File: config.mk
export PLATFORM = asap7
export DESIGN_NAME = mu0_demux16
export DESIGN_NICKNAME = d
export VERILOG_FILES = /design/src/rtl/mu0_demux16.sv
export SDC_FILE = /design/constraint.sdc
export NUM_CORES = 1
export LEC_CHECK = 0
export BUFFER_PORTS_ARGS = -buffer_cell BUFx3_ASAP7_75t_R
export CORE_MARGIN = 1
export CORE_UTILIZATION = 53
export CORNER = BC
export CTS_CLUSTER_DIAMETER = 40
export DETAILED_ROUTE_END_ITERATION = 12
export GPL_TIMING_DRIVEN = 0
export MAX_ROUTING_LAYER = M5
export PLACE_DENSITY = 0.94
export SETUP_SLACK_MARGIN = 2.0
export SYNTH_ARGS = -nofsm -noshare
export SYNTH_HDL_FRONTEND = slang
export SYNTH_SLANG_ARGS = --single-unit
File: constraint.sdc
# times in ps, capacitances in fF
create_clock -name clk -period 250 [get_ports clk]
set_input_delay 12.5 -clock clk [delete_from_list [all_inputs] [get_ports clk]]
set_output_delay 12.5 -clock clk [all_outputs]
set_load 1 [all_outputs]
File: src/rtl/mu0_demux16.sv
// 16-bit 1-to-2 demultiplexer with a one-word valid/ready holding register per output channel.
// Optional per-channel delivery counters are built only when MU0_DEMUX_COUNT_EN is defined.
module mu0_demux16 (
    input  logic        clk,
    input  logic        reset,
    input  logic [15:0] D,
    input  logic        S,
    input  logic        in_valid,
    output logic        in_ready,
    output logic [15:0] A,
    output logic        a_valid,
    input  logic        a_ready,
    output logic [15:0] B,
    output logic        b_valid,
    input  logic        b_ready,
    output logic [7:0]  a_count,
    output logic [7:0]  b_count
);

    logic [15:0] a_q, a_d;
    logic [15:0] b_q, b_d;
    logic        a_valid_q, a_valid_d;
    logic        b_valid_q, b_valid_d;
    logic        accept;
    logic        load_a, load_b;
    logic        a_hs, b_hs;

    always_comb begin
        in_ready = S ? (~b_valid_q | b_ready) : (~a_valid_q | a_ready);
        accept   = in_valid & in_ready;
        load_a   = accept & ~S;
        load_b   = accept & S;
        a_hs     = a_valid_q & a_ready;
        b_hs     = b_valid_q & b_ready;
    end

    // A load in the same cycle as a drain keeps the slot full with the new word.
    always_comb begin
        a_d       = load_a ? D : a_q;
        b_d       = load_b ? D : b_q;
        a_valid_d = load_a | (a_valid_q & ~a_hs);
        b_valid_d = load_b | (b_valid_q & ~b_hs);
    end

    always_ff @(posedge clk or posedge reset) begin
        if (reset) begin
            a_q       <= 16'h0000;
            b_q       <= 16'h0000;
            a_valid_q <= 1'b0;
            b_valid_q <= 1'b0;
        end else begin
            a_q       <= a_d;
            b_q       <= b_d;
            a_valid_q <= a_valid_d;
            b_valid_q <= b_valid_d;
        end
    end

    assign A       = a_q;
    assign B       = b_q;
    assign a_valid = a_valid_q;
    assign b_valid = b_valid_q;

`ifdef MU0_DEMUX_COUNT_EN
    logic [7:0] a_count_q, a_count_d;
    logic [7:0] b_count_q, b_count_d;

    always_comb begin
        a_count_d = a_hs ? a_count_q + 8'd1 : a_count_q;
        b_count_d = b_hs ? b_count_q + 8'd1 : b_count_q;
    end

    always_ff @(posedge clk or posedge reset) begin
        if (reset) begin
            a_count_q <= 8'h00;
            b_count_q <= 8'h00;
        end else begin
            a_count_q <= a_count_d;
            b_count_q <= b_count_d;
        end
    end

    assign a_count = a_count_q;
    assign b_count = b_count_q;
`else
    assign a_count = 8'h00;
    assign b_count = 8'h00;
`endif

endmodule

File: asap7_excerpts/config.mk
# Excerpt of asap7/config.mk
# The design's config.mk overrides what is set with ?=.
export DONT_USE_CELLS          = *x1p*_ASAP7* *xp*_ASAP7*
export DONT_USE_CELLS          += SDF* ICG*
export MIN_ROUTING_LAYER       ?= M2
export MIN_CLK_ROUTING_LAYER   ?= M4
export MAX_ROUTING_LAYER       ?= M7
File: asap7_excerpts/tech.lef
# Excerpt of asap7/lef/asap7_tech_1x_201209.lef
LAYER M1
  TYPE ROUTING ;
  DIRECTION VERTICAL ;
  PITCH 0.036 ;
  WIDTH 0.018 ;
END M1
LAYER M2
  TYPE ROUTING ;
  DIRECTION HORIZONTAL ;
  WIDTH 0.018 ;
  PITCH 0.045 0.036 ;
END M2
LAYER M3
  TYPE ROUTING ;
  DIRECTION VERTICAL ;
  PITCH 0.036 ;
  WIDTH 0.018 ;
END M3
LAYER M4
  TYPE ROUTING ;
  DIRECTION HORIZONTAL ;
  PITCH 0.048 ;
  WIDTH 0.024 ;
END M4
LAYER M5
  TYPE ROUTING ;
  DIRECTION VERTICAL ;
  PITCH 0.048 ;
  WIDTH 0.024 ;
END M5
LAYER M6
  TYPE ROUTING ;
  DIRECTION HORIZONTAL ;
  PITCH 0.064 ;
  WIDTH 0.032 ;
END M6
LAYER M7
  TYPE ROUTING ;
  DIRECTION VERTICAL ;
  PITCH 0.064 ;
  WIDTH 0.032 ;
  TYPE ROUTING ;
  DIRECTION VERTICAL ;
END M7
# Excerpt of asap7/lef/asap7sc7p5t_28_R_1x_220121a.lef
SITE asap7sc7p5t
  CLASS CORE ;
  SIZE 0.054 BY 0.270 ;
END asap7sc7p5t
File: asap7_excerpts/setRC.tcl
# Excerpt of asap7/setRC.tcl
# Resistance in kohm and capacitance in fF, per um of wire. Final timing uses extracted values instead.
set_layer_rc -layer M2 -resistance 4.62311E-02 -capacitance 1.84542E-01
set_layer_rc -layer M3 -resistance 3.63251E-02 -capacitance 1.53955E-01
set_layer_rc -layer M4 -resistance 2.03083E-02 -capacitance 1.89434E-01
set_layer_rc -layer M5 -resistance 1.93005E-02 -capacitance 1.71593E-01
set_layer_rc -layer M6 -resistance 1.18619E-02 -capacitance 1.76146E-01
set_layer_rc -layer M7 -resistance 1.25311E-02 -capacitance 1.47030E-01
set_wire_rc -signal -resistance 3.23151E-02 -capacitance 1.73323E-01
set_wire_rc -clock -resistance 5.13971E-02 -capacitance 1.44549E-01
File: asap7_excerpts/cells.lib
/* An excerpt, not the whole library; the values are those that the flow read. It holds, for a
   selection of cell families, the type with the most instances after synthesis of run 1. Some cells
   of the worst setup path after layout of run 1 are included. Some of that path's arcs have their
   delay table, in full. Units and nominal conditions, the same in each file, are given once.
   Everything else is left out. */
/* asap7/lib/NLDM/asap7sc7p5t_INVBUF_RVT_FF_nldm_220122.lib.gz */
library (asap7sc7p5t_INVBUF_RVT_FF_nldm_211120) {
  delay_model : table_lookup;
  capacitive_load_unit (1,ff);
  leakage_power_unit : "1pW";
  time_unit : "1ps";
  voltage_unit : "1V";
  input_threshold_pct_fall : 50;
  input_threshold_pct_rise : 50;
  nom_temperature : 0;
  nom_voltage : 0.77;
  output_threshold_pct_fall : 50;
  output_threshold_pct_rise : 50;
  slew_lower_threshold_pct_fall : 10;
  slew_lower_threshold_pct_rise : 10;
  slew_upper_threshold_pct_fall : 90;
  slew_upper_threshold_pct_rise : 90;
  operating_conditions (PVT_0P77V_0C) {
    process : 1;
    temperature : 0;
    voltage : 0.77;
  }
  lu_table_template (delay_template_7x7_x1) {
    variable_1 : input_net_transition;
    variable_2 : total_output_net_capacitance;
  }
  cell (BUFx2_ASAP7_75t_R) {
    area : 0.0729;
    leakage_power () {
      value : 86.9786;
    }
    pin (Y) {
      direction : output;
      function : "A";
      max_capacitance : 92.16;
    }
    pin (A) {
      direction : input;
      capacitance : 0.577042;
      rise_capacitance : 0.577042;
      fall_capacitance : 0.576706;
    }
  }
  cell (BUFx3_ASAP7_75t_R) {
    area : 0.08748;
    pin (Y) {
      direction : output;
      function : "A";
      max_capacitance : 92.16;
      timing () {
        related_pin : "A";
        timing_sense : positive_unate;
        timing_type : combinational;
        cell_rise (delay_template_7x7_x1) {
          index_1 ("5, 10, 20, 40, 80, 160, 320");
          index_2 ("1.44, 2.88, 5.76, 11.52, 23.04, 46.08, 92.16");
          values ( \
            "11.5991, 13.2707, 16.1685, 21.4832, 31.7658, 52.1587, 92.8633", \
            "13.1278, 14.7776, 17.6644, 22.9715, 33.2555, 53.6453, 94.3518", \
            "15.8255, 17.495, 20.3944, 25.6585, 35.9459, 56.3511, 97.0527", \
            "19.397, 21.1285, 24.0605, 29.4169, 39.6587, 60.0748, 100.767", \
            "24.01, 25.8579, 28.8689, 34.2457, 44.549, 64.9698, 105.804", \
            "29.7434, 31.8028, 35.0564, 40.4207, 50.6544, 71.1613, 111.883", \
            "36.184, 38.5544, 42.1955, 48.0169, 58.3653, 78.6883, 119.356" \
          );
        }
      }
    }
    pin (A) {
      direction : input;
      capacitance : 0.693513;
      rise_capacitance : 0.693366;
      fall_capacitance : 0.693513;
    }
  }
  cell (INVx1_ASAP7_75t_R) {
    area : 0.04374;
    leakage_power () {
      value : 32.6162;
    }
    pin (Y) {
      direction : output;
      function : "!A";
      max_capacitance : 46.08;
    }
    pin (A) {
      direction : input;
      capacitance : 0.683716;
      rise_capacitance : 0.683678;
      fall_capacitance : 0.683716;
    }
  }
}
/* asap7/lib/NLDM/asap7sc7p5t_OA_RVT_FF_nldm_211120.lib.gz */
library (asap7sc7p5t_OA_RVT_FF_nldm_211120) {
  cell (OA21x2_ASAP7_75t_R) {
    area : 0.10206;
    leakage_power () {
      value : 118.393;
    }
    pin (Y) {
      direction : output;
      function : "(A1 * B) + (A2 * B)";
      max_capacitance : 92.16;
    }
    pin (A1) {
      direction : input;
      capacitance : 0.618357;
      rise_capacitance : 0.61012;
      fall_capacitance : 0.618357;
    }
    pin (A2) {
      direction : input;
      capacitance : 0.64849;
      rise_capacitance : 0.64849;
      fall_capacitance : 0.648421;
    }
    pin (B) {
      direction : input;
      capacitance : 0.636321;
      rise_capacitance : 0.636321;
      fall_capacitance : 0.629252;
    }
  }
}
/* asap7/lib/NLDM/asap7sc7p5t_SEQ_RVT_FF_nldm_220123.lib */
library (asap7sc7p5t_SEQ_RVT_FF_nldm_220123) {
  lu_table_template (delay_template_7x7) {
    variable_1 : input_net_transition;
    variable_2 : total_output_net_capacitance;
  }
  cell (DFFASRHQNx1_ASAP7_75t_R) {
    area : 0.37908;
    leakage_power () {
      value : 190.671;
    }
    pin (QN) {
      direction : output;
      function : "IQN";
      max_capacitance : 46.08;
      timing () {
        related_pin : "CLK";
        timing_sense : non_unate;
        timing_type : rising_edge;
        cell_rise (delay_template_7x7) {
          index_1 ("5, 10, 20, 40, 80, 160, 320");
          index_2 ("0.72, 1.44, 2.88, 5.76, 11.52, 23.04, 46.08");
          values ( \
            "36.9439, 40.4758, 46.3054, 55.9834, 72.4464, 103.23, 163.707", \
            "38.459, 42.001, 47.8334, 57.5094, 74.0094, 104.727, 165.441", \
            "41.1668, 44.7092, 50.5411, 60.2201, 76.7139, 107.432, 168.159", \
            "45.1073, 48.6359, 54.4694, 64.1477, 80.6348, 111.372, 172.001", \
            "50.24, 53.786, 59.6159, 69.2883, 85.7843, 116.456, 177.253", \
            "56.9003, 60.432, 66.263, 75.9417, 92.3965, 123.158, 183.723", \
            "64.9872, 68.507, 74.3301, 83.9773, 100.474, 131.281, 191.669" \
          );
        }
      }
    }
    pin (CLK) {
      direction : input;
      capacitance : 0.503152;
      rise_capacitance : 0.503152;
      fall_capacitance : 0.502958;
    }
    pin (D) {
      direction : input;
      capacitance : 0.623429;
      rise_capacitance : 0.623429;
      fall_capacitance : 0.620511;
    }
    pin (RESETN) {
      direction : input;
      capacitance : 0.802909;
      rise_capacitance : 0.802909;
      fall_capacitance : 0.800303;
    }
    pin (SETN) {
      direction : input;
      capacitance : 1.16446;
      rise_capacitance : 1.16211;
      fall_capacitance : 1.16446;
    }
    ff (IQN,IQNN) {
      clear : "!SETN";
      clocked_on : "CLK";
      next_state : "!D";
      preset : "!RESETN";
    }
  }
}
Yosys cells after proc, flatten, opt, wreduce, memory -nomap -nowiden
Cells that the tools add are included.
Cells by class
  multiplexer cells: 1
  bitwise operators: 16
Operators with widths (count)
  AND 1 bit: 7
  inverter 1 bit: 5
  OR 1 bit: 4
  2-to-1 mux 1 bit: 1
Word-level totals
  register bits: 34
  output and inout port bits: 51

Longest topological paths before layout
Gate-level depths: netlist of run 1.
  word-level depth: 6
  gate-level depth with buffers: 5

Worst setup path after synthesis of run 1
OpenSTA, ideal clock, no wires.
  path kind: register to register
  from: reg a_valid_q (netlist: a_valid)
  to: reg a_q[0] (netlist: A[0])
  setup time: 5.2 ps
  arrival: 135.9 ps
  data required time: 244.8 ps
  path slack: 108.9 ps
  stages on the path, launching flop included: 5
  path buffers: 1
  cell sequence: DFFASRHQNx1 NOR2x1 BUFx2 OR4x1 OA21x2
Between the ends
  word-level cells in the longest chain between the ends: 5
Ends and longest elaborated chain
  start: declaration: RTL line 22  | logic a_valid_q, a_valid_d;
  start signal: assignment: RTL line 54  | a_valid_q <= a_valid_d;
  inverter 1 bit: RTL line 29  | in_ready = S ? (~b_valid_q | b_ready) : (~a_valid_q | a_ready);
  OR 1 bit: RTL line 29
  2-to-1 mux 1 bit: RTL line 29
  AND 1 bit: RTL line 30  | accept = in_valid & in_ready;
  AND 1 bit: RTL line 31  | load_a = accept & ~S;
  end signal: assignment: RTL line 47  | a_q <= 16'h0000;
  end signal: assignment: RTL line 52  | a_q <= a_d;
  end: declaration: RTL line 20  | logic [15:0] a_q, a_d;
Every way passes these cells.
A chain may end at the register's enable or synchronous reset.

Final worst setup path of run 1
  from: reg a_valid_q (netlist: a_valid)
  to: out in_ready
Between the ends
  word-level cells in the longest chain between the ends: 3
Ends and longest elaborated chain
  inverter 1 bit: RTL line 29
  OR 1 bit: RTL line 29
  2-to-1 mux 1 bit: RTL line 29
  end: declaration: RTL line 9  | output logic in_ready,
Every way passes these cells.

The excerpt's cells in the synthesized netlist of run 1
Instances and area
  INVx1: count 38, total area 1.662 µm²
  DFFASRHQNx1: count 34, total area 12.889 µm²
  OA21x2: count 32, total area 3.266 µm²
  BUFx2: count 19, total area 1.385 µm²
  BUFx3: count 2, total area 0.175 µm²
  types not in the excerpt (13): count 46, total area 4.432 µm²
  all cells: count 171, total area 23.809 µm²

Cell delays on the worst setup path of the routed design of run 1
Extracted parasitics: loads include the wires, and delays are computed at the effective capacitance, not at the whole load.
Launch
  path kind: register to output
  launch clock arrival: 36.1 ps
Arcs
  DFFASRHQNx1: timing arc CLK->QN, edges rise->rise, wire delay to the input 0.0 ps, input slew 20.4 ps, fanout 3, load 2.61 fF, cell delay 49.4 ps, arrival at the output 85.6 ps
  NOR2x1: timing arc A->Y, edges rise->fall, wire delay to the input 0.2 ps, input slew 25.9 ps, fanout 9, load 6.83 fF, cell delay 27.5 ps, arrival at the output 113.2 ps
  BUFx2: timing arc A->Y, edges fall->fall, wire delay to the input 1.0 ps, input slew 42.0 ps, fanout 10, load 7.73 fF, cell delay 31.7 ps, arrival at the output 145.9 ps
  AOI21x1: timing arc A2->Y, edges fall->rise, wire delay to the input 0.4 ps, input slew 23.8 ps, fanout 1, load 0.80 fF, cell delay 11.3 ps, arrival at the output 157.7 ps
  BUFx3: timing arc A->Y, edges rise->rise, wire delay to the input 0.1 ps, input slew 12.8 ps, fanout 1, load 1.45 fF, cell delay 13.8 ps, arrival at the output 171.6 ps
At the end point
  arrival: 171.8 ps
  data required time: 237.5 ps
  path slack: 65.7 ps

==> results of run 1 <==
==> stage by stage <==
stage          util (%)  instances  hold WS, ps  power (W)  setup WS, ps
2_1_floorplan         -        219        14.84  0.0003560         108.9
3_3_place_gp      74.83        323        28.67  0.0004286         101.6
3_5_place_dp      74.83        323        28.84  0.0004326         98.42
4_1_cts           82.55        365       0.1611  0.0005809         67.13
5_1_grt           82.72        366        6.818  0.0006001         58.40
6_report          82.72        366        7.030  0.0005843         65.66
==> metal layers <==
metal  GRT usage, %  vias up  part of all wire [%]  wire (microns)
M7                -        -                     0               0
M5            5.147        0                   7.1              41
M6                -        0                     0               0
M2            17.18     1048                    30             175
M3            22.01      157                    54             311
M1                -      763                     -               -
M4            2.485       61                   8.2              47
==> layout make-up <==
cell class	instances	area, sq um	share of cell area (%)
Buffer	24	1.968	5.528
Inverter	38	1.662	4.668
Timing Repair Buffer	91	7.450	20.93
Tie cell	50	2.187	6.142
Tap cell	48	1.400	3.931
Sequential cell	34	12.89	36.20
Clock buffer	8	0.8456	2.375
Multi-Input combinational cell	73	7.203	20.23
==> how the worst min path moves through the flow <==
stage	from	end	slack, ps	depth (start not counted)
final	b_ready	b_valid	7	4
after global routing	b_ready	b_valid	7	4
after CTS	D[13]	B[13]	0.2	3
after detailed placement	D[2]	B[2]	29	2
after global placement	D[4]	B[4]	29	2
after floorplan	in_valid	a_valid	15	1
==> critical path, stage by stage (launching register included) <==
cell	delay, ps
DFFASRHQNx1	49
NOR2x1	27
BUFx2	32
AOI21x1	11
BUFx3	14
==> kinds of logic after synthesis <==
kind of cell | after synthesis | share of synthesized area (%)
flip-flops | 34 | 54.13
AND/OR/NAND/NOR | 35 | 13.84
buffers and inverters | 62 | 15.25
other | 2 | 0.3674
AO/OA/AOI/OAI | 38 | 16.41
==> layout by cell type, fill, tap and decap left out, types with 2 or more instances in the layout <==
master,n
BUFx2,60
DFFASRHQNx1,34
INVx1,38
BUFx6f,2
TIEHIx1,34
OR4x1,16
AO21x1,2
OR2x2,16
TIELOx1,16
OA211x2,2
BUFx3,58
OA21x2,32
==> power by group <==
part | total (W) | internal (W) | switching, W
registers | 0.000236 | 0.000225 | 0.0000111
logic | 0.000207 | 0.000121 | 0.0000862
clock network | 0.000141 | 0.0000767 | 0.0000646
==> state kept, by name, summed over array words and instances, names as in the netlist <==
signal,count
A,16
B,16
a_valid,1
b_valid,1
==> repair_timing <==
action | in CTS | in global routing
gates resized for setup | 0 | 0
endpoints found under the hold margin | 18 | 1
hold buffers | 34 | 1
==> out/summary.md, run 1 <==
The run finished with clean final reports. At the worst endpoint, the required time is 238 ps. Of the cells placed in the final design, the portion with a size suffix greater than 1 is 54.72%. The share of flip-flops with an asynchronous set or reset came out at 100.0%. The tools report the final number of setup-violating endpoints as 0.

At the end of routability-driven placement, the weighted congestion stood at 0.5230. Setup repair after global routing left no endpoint under its margin. Data on the critical path arrives at its endpoint at 172 ps. Synthesis produced 171 cells. The layout overhead on the synthesized area was 49.54%. The worst register-to-register path begins at a_valid.

The number of buffers on the longest clock path was 2; the final setup TNS was 0 ps. The start point of the critical path is a_valid. At the pin with the least slew margin, the transition time is 197.9 ps.

The number of storage elements in the synthesis netlist was 34. The layout net count was 339; the final hold violation count was 0. The tools report the number of standard-cell rows in the floorplan as 24.

Global routing used 12.59% of the available tracks. The worst setup path is of the reg2out kind. The HPWL after detailed placement is 409.4 microns. After clock tree synthesis, the clock-pin slew on the worst setup and hold paths is 22 ps. For this design, the sink count on the clock tree is 34. Once the floorplan was initialized, standard cells occupied 55.32% of the core. The tools report the yosys synthesis warning count as 1. In this run the vertical extent of the chip is 8.702 microns. The full die area is 75.72 sq um, and the per-instance average area after synthesis is 0.1392 sq um. For this run, the leading register cell type out of synthesis is DFFASRHQNx1. The number of detailed-route iterations in the first pass is 3. Measured along the x axis, the die boundary spans 8.702 microns. Clock root buffer: BUFx2.

For the setup fix buffers added after clock tree synthesis, the log shows 0. The type of destination of the critical path is a primary output. The clock period could shrink to 184.3 ps. Summed over all cells, the static leakage comes to 18.59 nW. The logs give 2029 for the via count and 25 for the starting DRC count in detailed routing.

The run gives 0 as the max-slew violation count. Sorting the synthesized cells by how often they occur yields INVx1 (38), DFFASRHQNx1 (34), OA21x2 (32). Summing every instance area after synthesis gives 23.81 sq um. Dividing total power by cell area gives a power density of 16410 nW/um^2. Of the post-synthesis cell area, the dominant cell type holds 54.13%. Type of origin of the critical path: a flip-flop.

The number of different library cells used by synthesis comes to 18. In this run the worst setup path terminates at in_ready. The number of global-route vias before repair was 1978; the share of the clock period used by the worst path was 73.73%.

The number of input and output port buffers inserted is 56. Top achievable clock speed: 5425 MHz. For the global-route wire length before repair, the log shows 910 microns. Measured against its own limit, the worst slew margin works out to 38.15%.

The overall overflow remaining after global route was 0; the post-placement cell area was 32.21 sq um. In the post-synthesis netlist, the cell with the most instances is INVx1. For the number of antenna-violating nets in the routed design, the log shows 0. Sequential cells were found to cover 54.13% of the synthesized design area. Ranked by total cell area, the synthesized netlist is headed by DFFASRHQNx1 (54%), OA21x2 (14%), INVx1 (7.0%), OR4x1 (6.9%), OR2x2 (5.9%). The finished cells cover 35.60 sq um. After detailed routing, the average wire length per cell comes to 1.571 microns. Clock tree synthesis inserted a total of 5 buffers.

The logs give 37 ps for the clock latency reported for the late side of the worst-skew pair and 2 for the H-tree depth reported by CTS. Across the run, the number of max-cap violations was 0. The type of the tightest min-delay check is in2reg. Number of top-level design ports: 73.

The maximum number of pins on one net before global-route repair was 35; the worst IR drop on VDD was 3440 uV. For the register-to-register path setup slack, the log shows 94 ps. TritonCTS built the clock tree. Fill cell instance count of the final layout: 177. Clock skew on the completed layout was measured at 2.149 ps.

The via density per instance is 5.544. 0 antenna diodes ended up in the layout. The maximum net fanout on the critical path is 10.

The core region is 43.04 sq um. Wires add up to 575 microns. Length in cells of the worst reg-to-reg path: 4. Dominant cell type by area after synthesis: DFFASRHQNx1.

In the routed design, unresolved DRC markers number 0. The endpoint of the worst register-to-register path was A[4].
(Power assumes the default switching activity.)
==> inputs of run 2 (changes only) <==
- CORE_UTILIZATION: 53 -> 50
- PLACE_DENSITY: 0.94 -> 0.9
- clock period: 250 -> 190 ps (I/O delays scaled with it)
==> run 2 against run 1 <==
Effect of this change:
- hold slack lost 5.0 ps
- clock skew shrank 0.085 ps
- final cell count grew 0.55%
- clock power shrank 9%
- highest routed layer unchanged
- critical endpoint unchanged
- global-route usage shrank 1.5 points
- sequential power grew 31%
- combinational power grew 29%
- sequential share of layout area grew 0.21 points
==> out/summary.md, run 2 (synthesis gave the netlist of run 1 again) <==
The number of global-route vias before repair was 1901 (-3.9%). The fill cell instance count of the final layout came out at 231 (+31%). The core footprint is 46.29 sq um (+7.6%), and the worst slack at placement is 40.37 ps (-58.05 ps). The worst path needs 179.0 ps of the cycle, external delays included. The length in cells of the worst reg-to-reg path is 4 (unchanged). The run finished with clean final reports. Broken down by cell family, the worst path's largest delay share belongs to flip-flops. TritonCTS built the clock tree.

The buffering stage count on the worst path with inverters included works out to 2 (unchanged). Half-perimeter wire length after placement: 386.5 microns (-5.6%). The clock transition time at the flip-flop clock pins of the worst setup and hold paths is 20 ps (-2 ps), and the starting DRC count in detailed routing is 43 (+72%). The worst stage delay on the critical path works out to 49 ps (about the same).

The number of top-level design ports came out at 73 (unchanged). The type of origin of the critical path is a flip-flop. The logs give 340 (+0.29%) for the layout net count and 0 (unchanged) for the number of maximum-capacitance constraint violations. The run gives 2.064 ps (-0.08468 ps) as the clock skew.

In this run the worst hold path is classified as in2reg. The die height works out to 8.900 microns (+2.3%). The initial core utilization was 51.43% (-3.9 points).

The number of input and output port buffers inserted was 56 (unchanged). The worst setup path is captured at a primary output. The via density per instance came out at 5.272 (-4.9%).

The worst IR drop on VDD came out at 4404 uV (+28%). The critical-path cell with the highest stage delay is DFFASRHQNx1. The H-tree depth reported by CTS came out at 2 (unchanged). Traced cell by cell, the critical path runs through NOR2x1 -> BUFx2 -> AOI21x1 -> BUFx3. The endpoint required time on the critical path came out at 181 ps (-57 ps). The logs give 1940 (-4.4%) for the via count and 5588 MHz for the top achievable clock speed. For the final number of setup-violating endpoints, the log shows 0 (unchanged).

The tools report the final setup TNS as 0 ps (unchanged). The final estimated routing congestion in global placement was 0.5179 (-0.98%). The logs give 0 (unchanged) for the number of antenna-violating nets in the routed design and 4 (+1) for the number of detailed-route iterations in the first pass. The post-layout worst setup margin is 11.04 ps (-54.63 ps).

The full die area is 79.21 sq um (+4.6%), and the fraction of final layout cells with drive strength greater than 1 is 54.72% (unchanged). The tools report the final hold violation count as 0 (unchanged). For the number of gates given a new drive strength after cts, the log shows 0 (unchanged).

In the layout the commonest cells are BUFx2 (62), BUFx3 (58), INVx1 (38). The maximum number of pins on one net before global-route repair is 35 (unchanged), and the global-route wire length before repair is 851 microns (-6.5%). For the sequential cell area in the final layout, the log shows 12.89 sq um (unchanged).

Leaving out fill and tap cells, the most frequent cell in the layout is BUFx2. The width of the die is 8.900 microns (+2.3%), and the critical path data arrival time is 169 ps (-2 ps). The diode insertion count for antenna repair is 0 (unchanged). The slew at the pin closest to its max-slew limit was 206.4 ps (+8.437 ps); the number of standard-cell rows in the floorplan was 25 (+4.2%). Leakage power figure: 18.30 nW (-1.6%).

The multi-input gate area in the final layout is 7.203 sq um (unchanged), and the total length of routed M3 wires is 249 microns (-20%). The detailed-routing wirelength on M2 came out at 155 microns (-11%). The tools report the clock sink count as 34 (unchanged). The overall overflow remaining after global route was 0 (unchanged). The critical path is of the reg2out type.

The run gives 54 microns (+15%) as the M4 routed wirelength. The maximum net fanout on the critical path is 10 (unchanged), and the average wire length per cell after detail routing is 1.375 microns (-12%). Max-slew violation count: 0 (unchanged). The total stage count of the critical path works out to 4 (unchanged). The area growth from synthesis to layout is 48.68%. The tools report the clock latency reported for the late side of the worst-skew pair as 36 ps (about the same). The tools report the remaining routing DRC violations as 0 (unchanged). Signal routing reaches up to M5. For the overall track demand over capacity in global routing, the log shows 11.09% (-1.5 points).

TritonCTS buffer count: 5 (unchanged). The total length of routed wires was 506 microns (-12%). Number of buffers on the longest clock path: 2 (unchanged). Setup repair after global routing left no endpoint under its margin.

The worst max-slew margin expressed relative to the limit was 35.51% (-2.6 points). Number of cells on the worst hold path: 4 (unchanged). The share of the clock period used by the worst path came out at 94.19%. Clock root buffer: BUFx2.

The total power per unit cell area is 19980 nW/um^2 (+22%).
-- run 2: layout make-up --
cell class	instances	area share (%)
Inverter	38	4.695
Clock buffer	7	1.442
Buffer	24	5.560
Timing Repair Buffer	92	21.25
Multi-Input combinational cell	73	20.35
Sequential cell	34	36.41
Tap cell	50	4.119
Tie cell	50	6.178
-- run 2: where the power goes --
| group | total [W] | leakage (nW) | switching [W] | internal, W |
|---|---|---|---|---|
| sequential | 0.000310 | 4.16 | 0.0000142 | 0.000296 |
| combinational | 0.000268 | 13.8 | 0.000109 | 0.000159 |
| clock | 0.000129 | 0.304 | 0.0000804 | 0.0000489 |
-- run 2: metrics by stage --
stage / instance area (sq um) / hold WS [ps] / std cells / util, % / power, W
floorplan: 25.91 / 11.84 / 219 / - / 0.0004684
global placement: 32.27 / 25.67 / 325 / 69.70 / 0.0005641
detailed placement: 32.27 / 25.76 / 325 / 69.70 / 0.0005675
CTS: 35.40 / 1.772 / 368 / 76.47 / 0.0007097
global route: 35.40 / 0.8270 / 368 / 76.47 / 0.0007328
finish: 35.40 / 2.080 / 368 / 76.47 / 0.0007074
-- run 2: tightest hold or removal path: cells and delay by family --
family	cells	cell delay, ps
compound gates	1	14
buf+inv	3	29
-- run 2: worst paths after layout --
| kind | slack (ps) | end | start |
|---|---|---|---|
| max | 11 | in_ready | a_valid |
| min | 2 | b_valid | b_ready |
| max reg2reg | 37 | A[2] | a_valid |
| min reg2reg | 49 | A[10] | A[10] |
| max in group asynchronous | 136 | A[0] | reset |
| min in group asynchronous | 19 | B[0] | reset |
-- run 2: repair_timing --
action / in CTS / in global routing
setup buffers: 0 / 0
hold buffers: 36 / 0
endpoints found under the hold margin: 18 / 0
-- run 2: metal layers --
layer / GRT usage (%) / vias up
M4: 2.801 / 57
M1: - / 764
M5: 4.873 / 0
M6: - / 0
M7: - / -
M2: 15.96 / 966
M3: 17.96 / 153
==> inputs of run 3 (changes only) <==
- CELL_PAD_IN_SITES_DETAIL_PLACEMENT: unset -> 1
- CELL_PAD_IN_SITES_GLOBAL_PLACEMENT: unset -> 1
- CORE_UTILIZATION: 50 -> 38
==> run 3 against run 2 <==
Effect of this change:
- via count increased by 3.2%
- sequential share of layout area decreased by 0.30 points
- core utilization decreased by 19 points
- first-iteration DRC count decreased by 37%
- count of clock-buffer cells in the layout unchanged
- clock power about the same
- clock skew increased by 0.71 ps
- design area increased by 0.82%
- register-to-register slack improved by 2 ps
- die area increased by 24%
- largest cell class unchanged
- highest routed layer unchanged
==> out/summary.md, run 3 (synthesis gave the netlist of run 1 again) <==
The worst IR drop on VDD came out at 4502 uV (+2.2%). The overall overflow remaining after global route was 0 (unchanged); the number of standard-cell rows in the floorplan was 29 (+16%). The logs give 0.5705 (+10%) for the final estimated routing congestion in global placement and 0 (unchanged) for the number of antenna-violating nets in the routed design. The type of the tightest min-delay check is in2reg. The via density per instance was 5.324 (+1.0%). The worst hold path terminates at b_valid. The tools report the start point of the worst min-delay path as b_ready. The routing layer with the top usage in global route is M3. Endpoint of the worst register-to-register path: A[15].

The tools report the total length of routed wires as 609 microns (+20%). The register-to-register path setup slack is 38 ps (+2 ps), and the overall track demand over capacity in global routing is 10.45% (-0.64 points). The max-slew violation count was 0 (unchanged); the final number of setup-violating endpoints was 0 (unchanged). The logs give 17.49% (-0.47 points) for the M3 usage in global routing and 2.773 ps (+0.7088 ps) for the clock skew. The critical path data arrival time came out at 166 ps (-3 ps). The final hold violation count came out at 0 (unchanged).

The number of buffers on the longest clock path came out at 2 (unchanged). The cell sitting at the root of the clock tree is a BUFx2. The H-tree depth reported by CTS was 2 (unchanged). The kind of cell with the highest combined delay along the critical path is flip-flops.

The full die area was 98.31 sq um (+24%). The M2 global-route usage is 14.95% (-1.0 points). The share of the clock period used by the worst path works out to 92.47% (-1.7 points).

The core footprint is 61.73 sq um (+33%), and the worst max-slew margin expressed relative to the limit is 36.15% (+0.64 points). The tools report the final cell count without fillers as 376 (+2.2%). The maximum number of pins on one net before global-route repair came out at 35 (unchanged). Clock transition time at the flip-flop clock pins of the worst setup and hold paths: 22 ps (+2 ps).

The run gives 0 (unchanged) as the diode insertion count for antenna repair. Via count: 2002 (+3.2%). The critical path in this run is classified as reg2out. The number of global-route vias before repair came out at 2082 (+9.5%). The setup fix buffers added after clock tree synthesis was 0 (unchanged); the layout overhead on the synthesized area was 49.91%. The tools report the endpoint required time on the critical path as 181 ps (about the same). Final setup TNS: 0 ps (unchanged). The M4 demand-to-capacity share in global routing was 2.233% (-0.57 points); the average wire length per cell after detail routing was 1.620 microns (+18%). The minimum period implied by the final worst setup slack is 175.7 ps (-3.269 ps), and the fill cell instance count of the final layout is 493 (+110%). The run gives 27 (-37%) as the starting DRC count in detailed routing. In this run the critical register-to-register path is launched from a_valid.

The worst stage delay on the critical path came out at 53 ps (+4 ps). The run finished with clean final reports. The tools report the global-route wire length before repair as 1.001 mm (+18%). For this design, the slowest cell found on the critical path is DFFASRHQNx1. The run gives 434.8 microns (+12%) as the half-perimeter wire length after placement.

The run gives 18.34 nW (+0.23%) as the leakage power figure. Worst hold slack: 1.949 ps (-0.1307 ps). The clock sink count is 34 (unchanged). The tools report the final non-filler cell area as 35.69 sq um (+0.82%).

The number of top-level design ports is 73 (unchanged), and the remaining routing DRC violations is 0 (unchanged). Number of maximum-capacitance constraint violations: 0 (unchanged). The fraction of final layout cells with drive strength greater than 1 was 55.03% (+0.31 points); the initial core utilization was 38.57% (-13 points).

The tools report the TritonCTS buffer count as 5 (unchanged). The die height came out at 9.915 microns (+11%). The width of the die works out to 9.915 microns (+11%).

The layout net count came out at 340 (unchanged). The critical path goes through NOR2x2 -> BUFx2 -> AOI21x1 -> BUFx3. The number of cells on the worst hold path came out at 4 (unchanged). Post-placement cell area: 32.50 sq um (+0.72%). The share of the core filled with cells is 57.82% (-19 points), and the number of detailed-route iterations in the first pass is 3 (-1). The number of input and output port buffers inserted is 56 (unchanged). The clock latency reported for the late side of the worst-skew pair came out at 36 ps (about the same). TritonCTS built the clock tree.

For the total placed cells including tap cells, the log shows 333 (+2.5%). Setup repair after global routing left no endpoint under its margin. The buffering stage count on the worst path with inverters included came out at 2 (unchanged). The top cell types in the final layout, fill and taps aside, are BUFx2 (62), BUFx3 (58), INVx1 (38). The worst setup path is launched from a flip-flop.

STA classifies the critical path endpoint as a primary output. Leaving out fill and tap cells, the most frequent cell in the layout is BUFx2. The total power per unit cell area came out at 20010 nW/um^2 (+0.13%).

Maximum net fanout on the critical path: 10 (unchanged). The slew at the pin closest to its max-slew limit came out at 204.3 ps (-2.044 ps). The top achievable clock speed is 5692 MHz (+1.9%), and the length in cells of the worst reg-to-reg path is 4 (unchanged).
==> run 3: cell count changes in the layout (fill, tap and decap cells not counted) <==
cell and change:
NOR2x1 -1, NOR2x2 +1
==> run 3: layout make-up <==
class                      count  area, sq um  share of cell area, %
clock buffer                   7       0.5103                  1.430
multi-input combinational     73        7.261                  20.34
inverter                      38        1.662                  4.657
sequential                    34        12.89                  36.11
tap                           58        1.691                  4.739
buffer                        24        1.968                  5.515
timing repair buffer          92        7.523                  21.08
tie                           50        2.187                  6.127
==> run 3: per-layer routing <==
layer	share of wire [%]	wire length [microns]
M7	0	0
M3	52	317
M4	7.2	44
M5	8.0	49
M6	0	0
M2	33	199
==> run 3: how the worst max path moves through the flow <==
| stage | cells after the start | to | startpoint | slack [ps] |
|---|---|---|---|---|
| finish | 4 | in_ready | a_valid | 14 |
| global route | 4 | in_ready | a_valid | 5 |
| CTS | 4 | in_ready | a_valid | 8 |
| detailed placement | 4 | A[15] | a_valid | 38 |
| global placement | 4 | A[2] | a_valid | 41 |
| floorplan | 4 | A[0] | a_valid | 49 |
==> run 3: worst reg2reg max path: stages (launching register included) <==
cell and delay, ps:
DFFASRHQNx1 53, NOR2x2 22, BUFx2 28, OR4x1 31, OA21x2 14
==> run 3: power breakdown <==
| part | switching [W] | internal, W |
|---|---|---|
| Sequential | 0.0000148 | 0.000296 |
| Combinational | 0.000113 | 0.000160 |
| Clock | 0.0000825 | 0.0000489 |
| Total | 0.000210 | 0.000504 |
==> run 3: metrics by stage <==
stage | power, W | setup WS (ps)
5_1_grt | 0.0007383 | 5.420
3_3_place_gp | 0.0005656 | 41.30
6_report | 0.0007141 | 14.31
4_1_cts | 0.0007121 | 7.663
3_5_place_dp | 0.0005701 | 38.18
2_1_floorplan | 0.0004684 | 48.88
==> run 3: what timing repair did <==
| item | CTS | global route |
|---|---|---|
| endpoints found under the setup margin | 0 | 1 |
| hold buffers | 36 | 0 |
| resized for setup | 0 | 1 |
| endpoints found under the hold margin | 18 | 0 |
